$ cat config.mk
export PLATFORM = asap7
export DESIGN_NAME = rptr_handler
export DESIGN_NICKNAME = d
export VERILOG_FILES = /design/src/rtl/rptr_handler.sv
export SDC_FILE = /design/constraint.sdc
export NUM_CORES = 1
export LEC_CHECK = 0
export BUFFER_PORTS_ARGS = -buffer_cell BUFx2_ASAP7_75t_R
export CAP_MARGIN = 30
export CELL_PAD_IN_SITES_DETAIL_PLACEMENT = 1
export CELL_PAD_IN_SITES_GLOBAL_PLACEMENT = 2
export CORE_MARGIN = 2.5
export CORE_UTILIZATION = 36
export CORNER = TC
export DETAILED_ROUTE_END_ITERATION = 7
export PLACE_DENSITY_LB_ADDON = 0.08
export RECOVER_POWER = 100
export REMOVE_ABC_BUFFERS = 1
export SETUP_SLACK_MARGIN = 40.0
export SLEW_MARGIN = 20
export SYNTH_ARGS = -nofsm -noshare
export SYNTH_HDL_FRONTEND = slang
export SYNTH_SLANG_ARGS = --single-unit
export TNS_END_PERCENT = 5
$ cat constraint.sdc
# times in ps, capacitances in fF
create_clock -name rclk -period 645 [get_ports rclk]
set_clock_uncertainty 10 [all_clocks]
set_input_delay 129 -clock rclk [delete_from_list [all_inputs] [get_ports rclk]]
set_output_delay 129 -clock rclk [all_outputs]
set_load 2 [all_outputs]
$ cat src/rtl/rptr_handler.sv
// -----------------------------------------------------------------------------
// rptr_handler
// Read-side pointer and flag logic for a 2^WIDTH-entry asynchronous FIFO.
// Lives entirely in the read clock domain. It brings the write-domain Gray
// pointer across a 2-flop synchronizer, advances the binary read address and
// Gray read pointer, and produces empty / almost_empty / fill count plus a
// sticky underflow flag.
//
// Ports:
//   rclk          in   read-domain clock, all state changes on rising edge
//   rrst          in   synchronous active-low reset
//   ren           in   read request, honoured only while empty=0
//   wptr          in   Gray write pointer (asynchronous to rclk)
//   raddr         out  binary read counter; low WIDTH bits address memory
//   rptr          out  registered Gray read pointer, sent to write domain
//   wptr_sync     out  wptr after the 2-flop synchronizer
//   empty         out  FIFO empty, registered
//   almost_empty  out  fill count <= AE_LEVEL, registered
//   rcount        out  read-side fill level 0..2^WIDTH, registered
//   underflow     out  sticky, set by a read attempt while empty
// -----------------------------------------------------------------------------
module rptr_handler #(
   parameter int WIDTH    = 5,
   parameter int AE_LEVEL = 4
) (
   input  logic           rclk,
   input  logic           rrst,
   input  logic           ren,
   input  logic [WIDTH:0] wptr,
   output logic [WIDTH:0] raddr,
   output logic [WIDTH:0] rptr,
   output logic [WIDTH:0] wptr_sync,
   output logic           empty,
   output logic           almost_empty,
   output logic [WIDTH:0] rcount,
   output logic           underflow
);

   localparam logic [WIDTH:0] AE_THR = (WIDTH+1)'(AE_LEVEL);

   logic [WIDTH:0] r_wq1;
   logic [WIDTH:0] r_wptr_sync;
   logic [WIDTH:0] r_raddr;
   logic [WIDTH:0] r_rptr;
   logic           r_empty;
   logic           r_almost_empty;
   logic [WIDTH:0] r_rcount;
   logic           r_underflow;

   logic           w_rinc;
   logic [WIDTH:0] w_raddr_nxt;
   logic [WIDTH:0] w_rptr_nxt;
   logic [WIDTH:0] w_wbin;
   logic [WIDTH:0] w_diff;

   // XOR prefix from the MSB down.
   function automatic logic [WIDTH:0] gray2bin(input logic [WIDTH:0] g);
      logic [WIDTH:0] b;
      b[WIDTH] = g[WIDTH];
      for (int i = WIDTH - 1; i >= 0; i--) begin
         b[i] = b[i+1] ^ g[i];
      end
      return b;
   endfunction

   assign w_rinc      = ren & ~r_empty;
   assign w_raddr_nxt = r_raddr + {{WIDTH{1'b0}}, w_rinc};
   assign w_rptr_nxt  = (w_raddr_nxt >> 1) ^ w_raddr_nxt;
   assign w_wbin      = gray2bin(r_wptr_sync);
   // Modulo subtraction; the pointer MSB tells laps apart so equal means empty.
   assign w_diff      = w_wbin - w_raddr_nxt;

   always_ff @(posedge rclk) begin
      if (!rrst) begin
         r_wq1          <= '0;
         r_wptr_sync    <= '0;
         r_raddr        <= '0;
         r_rptr         <= '0;
         r_empty        <= 1'b1;
         r_almost_empty <= 1'b1;
         r_rcount       <= '0;
         r_underflow    <= 1'b0;
      end else begin
         r_wq1          <= wptr;
         r_wptr_sync    <= r_wq1;
         r_raddr        <= w_raddr_nxt;
         r_rptr         <= w_rptr_nxt;
         // Comparing against the next pointer flags empty on the same edge
         // that consumes the last entry, so there is no over-read.
         r_empty        <= (w_rptr_nxt == r_wptr_sync);
         // Uses the pre-edge synchronized pointer: may lag one cycle but
         // never overstates fill.
         r_almost_empty <= (w_diff <= AE_THR);
         r_rcount       <= w_diff;
         r_underflow    <= r_underflow | (ren & r_empty);
      end
   end

   assign raddr        = r_raddr;
   assign rptr         = r_rptr;
   assign wptr_sync    = r_wptr_sync;
   assign empty        = r_empty;
   assign almost_empty = r_almost_empty;
   assign rcount       = r_rcount;
   assign underflow    = r_underflow;

endmodule

# --- Word-level counts from Yosys, hierarchy flattened ---
# Cells that the tools add are included.
totals:
  ff_bits: 33
  output_inout_bits: 27
  elab_cells: 22
classes:
  addsub: 2
  order_cmp: 1
  n_eq_ne: 1
  bitwise_logic: 10
ops:
  columns: ["operator", "count"]
  rows:
  - ["adder 6 x 1 -> 6 bit", 1]
  - ["equality test 6 bit", 1]
  - ["<= comparator 6 x 3 -> 1 bit, second input constant", 1]
  - ["subtractor 6 bit", 1]
  - ["XOR 5 x 6 -> 6 bit", 1]
  - ["XOR 1 bit", 5]
  - ["AND 1 bit", 2]
  - ["inverter 1 bit", 1]
  - ["OR 1 bit", 1]

# --- Depth between registers and ports, before layout ---
# Gate-level depths: netlist of run 1.
logic_depth:
  word_depth: 7
  ltp_mapped: 14

# --- Worst setup path before layout of run 1 ---
# No wires, ideal clock.
synth_path:
  path_kind: "flip-flop to flip-flop"
  start: "reg r_wptr_sync[3], in the netlist wptr_sync[3]"
  end: "reg r_almost_empty, in the netlist almost_empty"
  setup_ps: 6.8
  arrival_time_ps: 514.1
  slack_ps: 114.2
  stages_incl_launch_ff: 15
  cell_sequence: "DFFHQNx1 BUFx2 XNOR2x2 XNOR2x2 XNOR2x2 INVx1 XNOR2x2 AND2x2 FAx1 OR5x1 OA21x2 OA211x2 OR5x1 OA221x2 OA211x2"
synth_between:
  elab_chain_len: 6
synth_lines:
  columns: ["element", "line_no", "rtl"]
  rows:
  - ["start, declared", "42", "logic [WIDTH:0] r_wptr_sync;"]
  - ["start signal, assigned", "85", "r_wptr_sync <= r_wq1;"]
  - ["XOR 1 bit (*)", "61", "b[i] = b[i+1] ^ g[i];"]
  - ["XOR 1 bit (3 in a row)", "61", null]
  - ["subtractor 6 bit (*)", "71", "assign w_diff = w_wbin - w_raddr_nxt;"]
  - ["<= comparator 6 x 3 -> 1 bit (*)", "93", "r_almost_empty <= (w_diff <= AE_THR);"]
  - ["end signal, assigned", "93", null]
  - ["end, declared", "46", "logic r_almost_empty;"]
# Every way passes the cells marked *; elsewhere a longest branch is shown, timed or not.
# A chain may end at the register's enable or synchronous reset.

# --- Final worst setup path of run 1 ---
# Ends and elaborated chain as after synthesis.

==> results of run 1 <==
==> cells in the final DEF (no fill, tap or decap) <==
cell type / count
XNOR2x2: 26
INVx1: 33
XNOR2x1: 2
NOR2x1: 13
OR4x1: 4
OA21x2: 4
NAND2x1: 10
OAI22x1: 1
BUFx4f: 1
OA221x2: 1
AND2x2: 23
FAx1: 1
AO211x2: 1
XOR2x2: 1
BUFx2: 42
NOR3x1: 1
AND5x1: 1
AND4x1: 2
MAJx2: 1
OR2x2: 2
AO31x2: 1
AO21x1: 3
AOI21x1: 1
DFFHQNx1: 32
AO221x1: 1
AND3x1: 4
AOI211x1: 1
OA211x2: 6
OAI21x1: 3
OR5x1: 2
OR3x1: 6
==> stage by stage <==
step           worst slack [ps]  hold WS (ps)
3_5_place_dp               88.3          40.2
3_3_place_gp               96.0          39.2
2_1_floorplan               110          38.9
4_1_cts                    81.6          36.3
6_report                   82.4          35.2
5_1_grt                    66.1          37.8
==> worst max-delay path, delay by kind of cell, from the launching register on <==
family	cells	cell delay, ps
and+or+nand+nor	3	130
adders and majority gates	1	32
AOI/OAI and AO/OA	4	124
DFF	1	86
buffers and inverters	1	21
xor gates and xnor gates	4	152
==> per-layer routing <==
metal	wire, um	up-vias
M4	45	23
M7	0	-
M2	202	852
M5	21	0
M1	-	676
M6	0	0
M3	247	58
==> worst min path at each step <==
stage,startpoint,end,slack (ps),cells after the start
CTS,r_wq1[1],wptr_sync[1],36,1
global route,r_wq1[3],wptr_sync[3],38,1
floorplan,r_wq1[0],wptr_sync[0],39,1
finish,r_wq1[3],wptr_sync[3],35,1
global placement,r_wq1[5],wptr_sync[5],39,1
detailed placement,r_wq1[2],wptr_sync[2],40,1
==> state kept, by name (all words and copies together) (netlist names) <==
| signal | cells |
|---|---|
| r_wq1 | 6 |
| rptr | 5 |
| rcount | 6 |
| almost_empty | 1 |
| wptr_sync | 6 |
| raddr | 6 |
| underflow | 1 |
| empty | 1 |
==> cell families (layout without fill, tap and decap cells) <==
group	count (synthesis)	after routing	share of synthesized area [%]
buffers and inverters	41	76	8.33
and+or+nand+nor	68	68	24.2
DFF	32	32	36.3
adders and majority gates	2	2	1.30
AOI/OAI and AO/OA	23	23	11.7
xor gates and xnor gates	29	29	18.2
==> layout make-up <==
type                    count  area share [%]
clock buffers               8            2.10
inverters                  33            4.82
multi-input cells         122            47.5
flip-flops and latches     32            31.2
well taps                  60            5.85
repair buffers             35            8.53
==> report_power, final <==
part           internal, mW  leakage, nW  switching (mW)
clock                0.0137        0.614          0.0190
combinational        0.0206         18.7          0.0183
sequential           0.0647         7.17         0.00270
total                0.0990         26.4          0.0400
==> reports/qor.yml, run 1 <==
timing:
  fmax_mhz: 1780
  finalSetupViolCount: 0
  setup_tns_ps: 0
  final_hold_viol_count: 0
  slew_headroom_pct: 61.0
  finalCritPeriodShare_pct: 87.2
  max_slew.worst_pin.slew_ps: 125
  layout_min_cycle_time_ps: 563
  final_max_slew_viol_count: 0
  rsz0062_at_grt: "no"
synthesis:
  avgSynthCellArea_um2: 0.132
  syn_area_um2: 25.7
  ys_types: 35
  netlist_instances: 195
  yosys.area.top_type_share_pct: 36.3
  yosysMostFrequentCell: "DFFHQNx1"
  synthTopCellsByArea: "DFFHQNx1 (36%), XNOR2x2 (16%), AND2x2 (7.8%), INVx1 (5.3%), NOR2x1 (4.4%)"
  yosysWarnings: 1
  async_reset_ff_share_pct: 0
  yosys.area.top_type: "DFFHQNx1"
  yosys_most_used_dff: "DFFHQNx1"
  yosysSeqAreaShare_pct: 36.3
  synth_commonest_cells: "DFFHQNx1 (32), INVx1 (31), XNOR2x2 (26)"
  synth_seq_cells: 32
power_and_ir_drop:
  ir_worst_vdd_v: 0.000917
  leakagePower_nw: 26.4
  finalPower_mw: 0.139
  powerDensity_nw_per_um2: 4650
worst_setup_path:
  cp_cell_sequence: "XNOR2x2 > XNOR2x2 > XNOR2x2 > INVx1 > XNOR2x2 > AND2x2 > FAx1 > OR5x1 > OA21x2 > OA211x2 > OR5x1 > OA221x2 > OA211x2"
  rr_endpoint: "almost_empty"
  critPathMaxFanout: 9
  crit_end: "almost_empty"
  cpMostUsedCell: "XNOR2x2"
  crit_required_ps: 681
  end_kind: "register"
  cp_slowest_cell: "DFFHQNx1"
  cp-startpoint: "wptr_sync[3]"
  setup.worst_path.start_class: "register"
  reg2regPathDepth: 13
  rrSetupSlack_ps: 82
  cp.arrival_ps: 599
  cpPeakStageDelay_ps: 86
  r2r-start: "wptr_sync[3]"
  critPathKind: "register to register"
drt:
  drc: 0
  viasPerCell: 5.55
  routed_wl_um: 516
  num_vias: 1609
  ant_nets: 0
  wire_per_inst_um: 1.78
  drtIter0Drc: 36
  first_pass_iters: 2
clock_network:
  numClockSinks: 32
  cts_buffer_depth: 2
  cts_buffers: 5
  clk_latency_ps: 51
  cts_max_level: 2
  clkTransAtPathRegs_ps: 30
  root_buffer: "BUFx2"
  cts_resized: 0
  cts_tree: "built"
  cts_hold_buf: 0
  post-cts-setup-buffer-count: 0
floorplanning:
  num_io_pins: 36
  die_h_um: 13.5
  rows: 30
  core_um2: 67.8
  fp.dieW_um: 13.5
  dieArea_um2: 181
  initial_core_util_pct: 37.9
layout:
  layout.area.seq_um2: 9.33
  final_util_pct: 44.1
  stdcell_count: 290
  fin_nets: 239
  design_area_um2: 29.9
  syn_to_final_growth_pct: 16.3
  layout-drive-gt1-share_pct: 47.4
  multi_input_area_um2: 14.2
  fillers: 450
  diodes: 0
placed_design:
  dpl_cell_area_um2: 29.3
  place_inst: 282
  io_buffers: 35
  gp_routability_congestion: 0.527
  dpl.hpwl_um: 428
outcome:
  status: "complete, no violations"
min_path:
  min_path_type: "register to register"
global_route:
  gr-usage-m3_pct: 7.19
  grt_pass1_vias: 1711
  top_usage_layer: "M3"
  grt_first_pass_wirelength_um: 829
  grt_overflow: 0
  grt_use_total_pct: 3.62
  grt_use_m4_pct: 2.00
  grt.m2_usage_pct: 7.15
  grt_max_degree: 24
run:
  max_cap_violations: 0
Power figures use the tool's default switching activity.
==> run 2: changes to the inputs <==
--- a/config.mk
+++ b/config.mk
@@ -7,7 +7,7 @@
 export LEC_CHECK = 0
 export BUFFER_PORTS_ARGS = -buffer_cell BUFx2_ASAP7_75t_R
 export CAP_MARGIN = 30
-export CELL_PAD_IN_SITES_DETAIL_PLACEMENT = 1
+export CELL_PAD_IN_SITES_DETAIL_PLACEMENT = 2
 export CELL_PAD_IN_SITES_GLOBAL_PLACEMENT = 2
 export CORE_MARGIN = 2.5
 export CORE_UTILIZATION = 36
==> reports/qor.yml, run 2 (synthesis gave the netlist of run 1 again) <==
clock_network:
  clk_latency_ps: 51  # about the same
  cts_resized: 0  # unchanged
  cts_hold_buf: 0  # unchanged
  cts_tree: "built"  # unchanged
  root_buffer: "BUFx2"  # unchanged
  numClockSinks: 32  # unchanged
  post-cts-setup-buffer-count: 0  # unchanged
  cts_buffers: 5  # unchanged
  cts_max_level: 2  # unchanged
  cts_buffer_depth: 2  # unchanged
  clkTransAtPathRegs_ps: 31  # was 30 ps
timing:
  fmax_mhz: 1780  # about the same
  finalCritPeriodShare_pct: 87.2  # about the same
  final_hold_viol_count: 0  # unchanged
  slew_headroom_pct: 60.5  # was 61.0%
  max_slew.worst_pin.slew_ps: 126  # was 125 ps
  layout_min_cycle_time_ps: 562  # was 563 ps
  setup_tns_ps: 0  # unchanged
  rsz0062_at_grt: "no"  # unchanged
  finalSetupViolCount: 0  # unchanged
  final_max_slew_viol_count: 0  # unchanged
worst_setup_path:
  critPathKind: "register to register"  # unchanged
  setup.worst_path.start_class: "register"  # unchanged
  crit_required_ps: 681  # about the same
  cp.arrival_ps: 599  # about the same
  critPathMaxFanout: 5  # was 9
  end_kind: "register"  # unchanged
drt:
  routed_wl_um: 554  # was 516 um
  wl_m4_um: 44  # was 45 um
  wirelength_m2_um: 214  # was 202 um
  wire_per_inst_um: 1.92  # was 1.78 um
  num_vias: 1637  # was 1,609
  first_pass_iters: 2  # unchanged
  drtIter0Drc: 16  # was 36
  route.m3.wl_um: 270  # was 247 um
  viasPerCell: 5.66  # was 5.55
  drc: 0  # unchanged
  ant_nets: 0  # unchanged
floorplanning:
  initial_core_util_pct: 37.9  # unchanged
  fp.dieW_um: 13.5  # unchanged
  rows: 30  # unchanged
  die_h_um: 13.5  # unchanged
  num_io_pins: 36  # unchanged
  core_um2: 67.8  # unchanged
  dieArea_um2: 181  # unchanged
layout:
  final_common_cell: "BUFx2"  # unchanged
  syn_to_final_growth_pct: 16.2  # was 16.3%
  mostFrequentLayoutCells: "BUFx2 (40), INVx1 (33), DFFHQNx1 (32), XNOR2x2 (26), AND2x2 (23)"  # was BUFx2 (42), INVx1 (33), DFFHQNx1 (32), XNOR2x2 (26), AND2x2 (23)
  stdcell_count: 289  # was 290
  layout-drive-gt1-share_pct: 47.2  # was 47.4%
  diodes: 0  # unchanged
  final_util_pct: 44.1  # about the same
  fin_nets: 239  # unchanged
  fillers: 472  # was 450
run:
  max_cap_violations: 0  # unchanged
global_route:
  grt_use_total_pct: 3.88  # was 3.62%
  grt_pass1_vias: 1789  # was 1,711
  grt_overflow: 0  # unchanged
  grt_first_pass_wirelength_um: 886  # was 829 um
  grt_max_degree: 24  # unchanged
power_and_ir_drop:
  powerDensity_nw_per_um2: 4660  # was 4650 nW/um^2
  leakagePower_nw: 26.4  # unchanged
  finalPower_mw: 0.139  # about the same
  ir_worst_vdd_v: 0.000893  # was 0.000917 V
placed_design:
  place_inst: 282  # unchanged
  dpl.hpwl_um: 460  # was 428 um
  gp_routability_congestion: 0.527  # unchanged
  io_buffers: 35  # unchanged
min_path:
  min_path_type: "register to register"  # unchanged
outcome:
  status: "complete, no violations"  # unchanged
## run 2: changes by cell type in the layout (fill, tap and decap cells not counted)
cell and delta:
BUFx4f +1, BUFx2 -2
## run 2: worst paths after layout
path,to,startpoint,slack [ps],depth (start not counted)
max,almost_empty,wptr_sync[4],83,13
min,wptr_sync[1],r_wq1[1],37,1
max reg2reg,almost_empty,wptr_sync[4],83,13
min reg2reg,wptr_sync[1],r_wq1[1],37,1
## run 2: critical path: stages, from the launching register on
cell,delay [ps]
DFFHQNx1,74
XOR2x2,53
XNOR2x2,45
XNOR2x2,34
INVx1,19
XNOR2x2,35
AND2x2,26
FAx1,32
OR5x1,53
OA21x2,19
OA211x2,40
OR5x1,52
OA221x2,31
OA211x2,35
## run 2: cell type report
class / count / area (um^2) / area share, %
repair buffers: 35 / 2.55 / 8.54
clock buffers: 7 / 0.598 / 2.00
well taps: 60 / 1.75 / 5.85
multi-input cells: 122 / 14.2 / 47.6
inverters: 33 / 1.44 / 4.83
flip-flops and latches: 32 / 9.33 / 31.2
## run 2: through the flow
stage	instance area [um^2]	worst slack (ps)	hold WS, ps
after floorplan	25.0	110	38.9
after global placement	29.3	96.0	39.2
after detailed placement	29.3	85.4	39.9
after CTS	29.9	82.3	38.1
after global routing	29.9	66.8	39.7
final	29.9	82.7	37.2
## run 2: per-layer routing
| layer | global-route usage (%) | up-vias | share of wire [%] |
|---|---|---|---|
| M1 | - | 675 | - |
| M2 | 7.46 | 876 | 39 |
| M3 | 8.03 | 62 | 49 |
| M4 | 2.02 | 24 | 7.9 |
| M5 | 1.28 | 0 | 4.3 |
| M6 | 0 | 0 | 0 |
| M7 | 0 | - | 0 |
## run 2: report_power, final
group	total (mW)	switching, mW	internal (mW)
Clock	0.0326	0.0191	0.0135
Sequential	0.0675	0.00280	0.0647
Combinational	0.0391	0.0186	0.0205
==> run 3: changes to the inputs <==
--- a/config.mk
+++ b/config.mk
@@ -5,6 +5,7 @@
 export SDC_FILE = /design/constraint.sdc
 export NUM_CORES = 1
 export LEC_CHECK = 0
+export ABC_AREA = 1
 export BUFFER_PORTS_ARGS = -buffer_cell BUFx2_ASAP7_75t_R
 export CAP_MARGIN = 30
 export CELL_PAD_IN_SITES_DETAIL_PLACEMENT = 2
==> reports/qor.yml, run 3 <==
clock_network:
  cts_buffers: 5  # unchanged
  cts_tree: "built"  # unchanged
  numClockSinks: 32  # unchanged
  cts_resized: 0  # unchanged
  post-cts-setup-buffer-count: 0  # unchanged
  clk_latency_ps: 51  # about the same
  root_buffer: "BUFx2"  # unchanged
  cts_hold_buf: 0  # unchanged
  cts_buffer_depth: 2  # unchanged
  clkTransAtPathRegs_ps: 31  # about the same
  cts_max_level: 2  # unchanged
synthesis:
  synth_fa_ha_area_share_pct: 1.30  # about the same
  yosysWarnings: 1  # unchanged
  synth_commonest_cells: "DFFHQNx1 (32), INVx1 (29), NOR2x1 (28)"  # was DFFHQNx1 (32), INVx1 (31), XNOR2x2 (26)
  synthTopCellsByArea: "DFFHQNx1 (36%), NOR2x1 (9.5%), XOR2x2 (9.3%), OAI21x1 (8.6%), AND2x2 (6.5%)"  # was DFFHQNx1 (36%), XNOR2x2 (16%), AND2x2 (7.8%), INVx1 (5.3%), NOR2x1 (4.4%)
  async_reset_ff_share_pct: 0  # unchanged
  yosysSeqAreaShare_pct: 36.2  # was 36.3%
  yosys_most_used_dff: "DFFHQNx1"  # unchanged
  synth_seq_cells: 32  # unchanged
  yosysMostFrequentCell: "DFFHQNx1"  # unchanged
  ys_types: 23  # was 35
  synth_comb_area_leader: "simple AND/OR/NAND/NOR gates"  # unchanged
  syn_area_um2: 25.7  # about the same
  avgSynthCellArea_um2: 0.129  # was 0.132 um^2
  synthSimpleGateAreaFrac_pct: 27.5  # was 24.2%
  yosys.area.top_type: "DFFHQNx1"  # unchanged
  synth-xor-area-share_pct: 11.3  # was 18.2%
  synth_compound_area_share_pct: 15.1  # was 11.7%
  yosys.area.top_type_share_pct: 36.2  # was 36.3%
  netlist_instances: 199  # was 195
drt:
  viasPerCell: 5.23  # was 5.66
  drc: 0  # unchanged
  wire_per_inst_um: 1.74  # was 1.92 um
  first_pass_iters: 2  # unchanged
  routed_wl_um: 512  # was 554 um
  ant_nets: 0  # unchanged
  num_vias: 1539  # was 1,637
  drtIter0Drc: 15  # was 16
min_path:
  holdPathStages: 1  # unchanged
  hold_end: "wptr_sync[0]"  # was wptr_sync[1]
  hold_start: "r_wq1[0]"  # was r_wq1[1]
  min_path_type: "register to register"  # unchanged
layout:
  fin_nets: 244  # was 239
  mostFrequentLayoutCells: "BUFx2 (40), INVx1 (33), DFFHQNx1 (32), NOR2x1 (28)"  # was BUFx2 (40), INVx1 (33), DFFHQNx1 (32), XNOR2x2 (26), AND2x2 (23)
  diodes: 0  # unchanged
  final_common_cell: "BUFx2"  # unchanged
  fillers: 461  # was 472
  layout-drive-gt1-share_pct: 34.6  # was 47.2%
  stdcell_count: 294  # was 289
  final_util_pct: 44.6  # was 44.1%
  syn_to_final_growth_pct: 17.4  # was 16.2%
timing:
  setup_tns_ps: 0  # unchanged
  final_hold_viol_count: 0  # unchanged
  max_slew.worst_pin.slew_ps: 163  # was 126 ps
  finalSetupViolCount: 0  # unchanged
  fmax_mhz: 2120  # was 1780 MHz
  layout_min_cycle_time_ps: 472  # was 562 ps
  hold_ws_ps: 35.3  # was 37.2 ps
  rsz0062_at_grt: "no"  # unchanged
  final_max_slew_viol_count: 0  # unchanged
  slew_headroom_pct: 49.0  # was 60.5%
  finalCritPeriodShare_pct: 73.2  # was 87.2%
placed_design:
  dpl.hpwl_um: 449  # was 460 um
  place_inst: 287  # was 282
  gp_routability_congestion: 0.544  # was 0.527
  io_buffers: 35  # unchanged
power_and_ir_drop:
  leakagePower_nw: 25.3  # was 26.4 nW
  ir_worst_vdd_v: 0.00110  # was 0.000893 V
  powerDensity_nw_per_um2: 5120  # was 4660 nW/um^2
global_route:
  grt_overflow: 0  # unchanged
  grt_pass1_vias: 1698  # was 1,789
  grt_max_degree: 21  # was 24
  gr-usage-m3_pct: 7.78  # was 8.03%
  grt_use_total_pct: 3.70  # was 3.88%
  grt_first_pass_wirelength_um: 837  # was 886 um
  top_usage_layer: "M3"  # unchanged
  grt.m2_usage_pct: 6.36  # was 7.46%
  grt_use_m4_pct: 2.42  # was 2.02%
floorplanning:
  dieArea_um2: 181  # about the same
  die_h_um: 13.5  # about the same
  initial_core_util_pct: 38.0  # was 37.9%
  rows: 30  # unchanged
  fp.dieW_um: 13.5  # about the same
  core_um2: 67.8  # unchanged
  num_io_pins: 36  # unchanged
worst_setup_path:
  cpMostUsedCell: "AOI21x1"  # was XNOR2x2
  setup.worst_path.start_class: "register"  # unchanged
  rr_endpoint: "almost_empty"  # unchanged
  cpPeakStageDelay_ps: 82  # was 74 ps
  cp_cell_sequence: "INVx1 > NAND2x1 > AOI21x1 > OAI21x1 > NAND3x1 > AOI21x1 > FAx1 > INVx1 > AOI21x1 > OAI21x1 > AND2x2 > NOR2x1 > NOR2x1 > OAI21x1 > AOI21x1"  # was XOR2x2 > XNOR2x2 > XNOR2x2 > INVx1 > XNOR2x2 > AND2x2 > FAx1 > OR5x1 > OA21x2 > OA211x2 > OR5x1 > OA221x2 > OA211x2
  rrSetupSlack_ps: 173  # was 83 ps
  r2r-start: "wptr_sync[3]"  # was wptr_sync[4]
  crit_required_ps: 673  # was 681 ps
  reg2regPathDepth: 15  # was 13
  critPathKind: "register to register"  # unchanged
  critPathMaxFanout: 6  # was 5
  cp.arrival_ps: 500  # was 599 ps
  cp_slowest_cell: "DFFHQNx1"  # unchanged
  end_kind: "register"  # unchanged
outcome:
  status: "complete, no violations"  # unchanged
run:
  max_cap_violations: 0  # unchanged
run 3: power breakdown:
part / total, mW / internal, mW / leakage (nW) / switching [mW]
clock: 0.0503 / 0.0297 / 1.36 / 0.0206
combinational: 0.0380 / 0.0163 / 16.8 / 0.0217
sequential: 0.0665 / 0.0642 / 7.18 / 0.00238
run 3: area by class of cell:
class,count,area [um^2],share of cell area [%]
timing repair buffer,35,2.55,8.44
inverter,33,1.44,4.77
multi-input combinational,127,14.2,46.8
tap,60,1.75,5.79
clock buffer,7,1.01,3.33
sequential,32,9.33,30.9
run 3: cells by family after synthesis:
group,count (synthesis)
AOI/OAI and AO/OA,34
and+or+nand+nor,73
xor gates and xnor gates,18
DFF,32
adders and majority gates,2
buffers and inverters,40
run 3: layer usage:
layer,wire [um],vias up
M1,-,664
M2,183,807
M3,254,46
M4,47,22
M5,27,0
M6,0,0
M7,0,-
run 3: per-stage QoR:
stage	setup WS [ps]	power [mW]	cell area [um^2]
floorplan	217	0.0992	25.0
global placement	194	0.108	29.3
detailed placement	181	0.108	29.3
CTS	187	0.157	30.4
global route	146	0.161	30.2
finish	173	0.155	30.2
run 3: worst max-delay path: cells and delay by family, from the launching register on:
family,cells,cell delay [ps]
AOI/OAI and AO/OA,7,157
buffers and inverters,2,72
adders and majority gates,1,29
and+or+nand+nor,5,107
DFF,1,82
run 3: how the worst max path moves through the flow:
stage,from,cells after the start,endpoint
floorplan,wptr_sync[4],15,almost_empty
global placement,ren,15,almost_empty
detailed placement,ren,15,almost_empty
finish,wptr_sync[3],15,almost_empty
CTS,wptr_sync[4],15,almost_empty
global route,wptr_sync[3],15,almost_empty
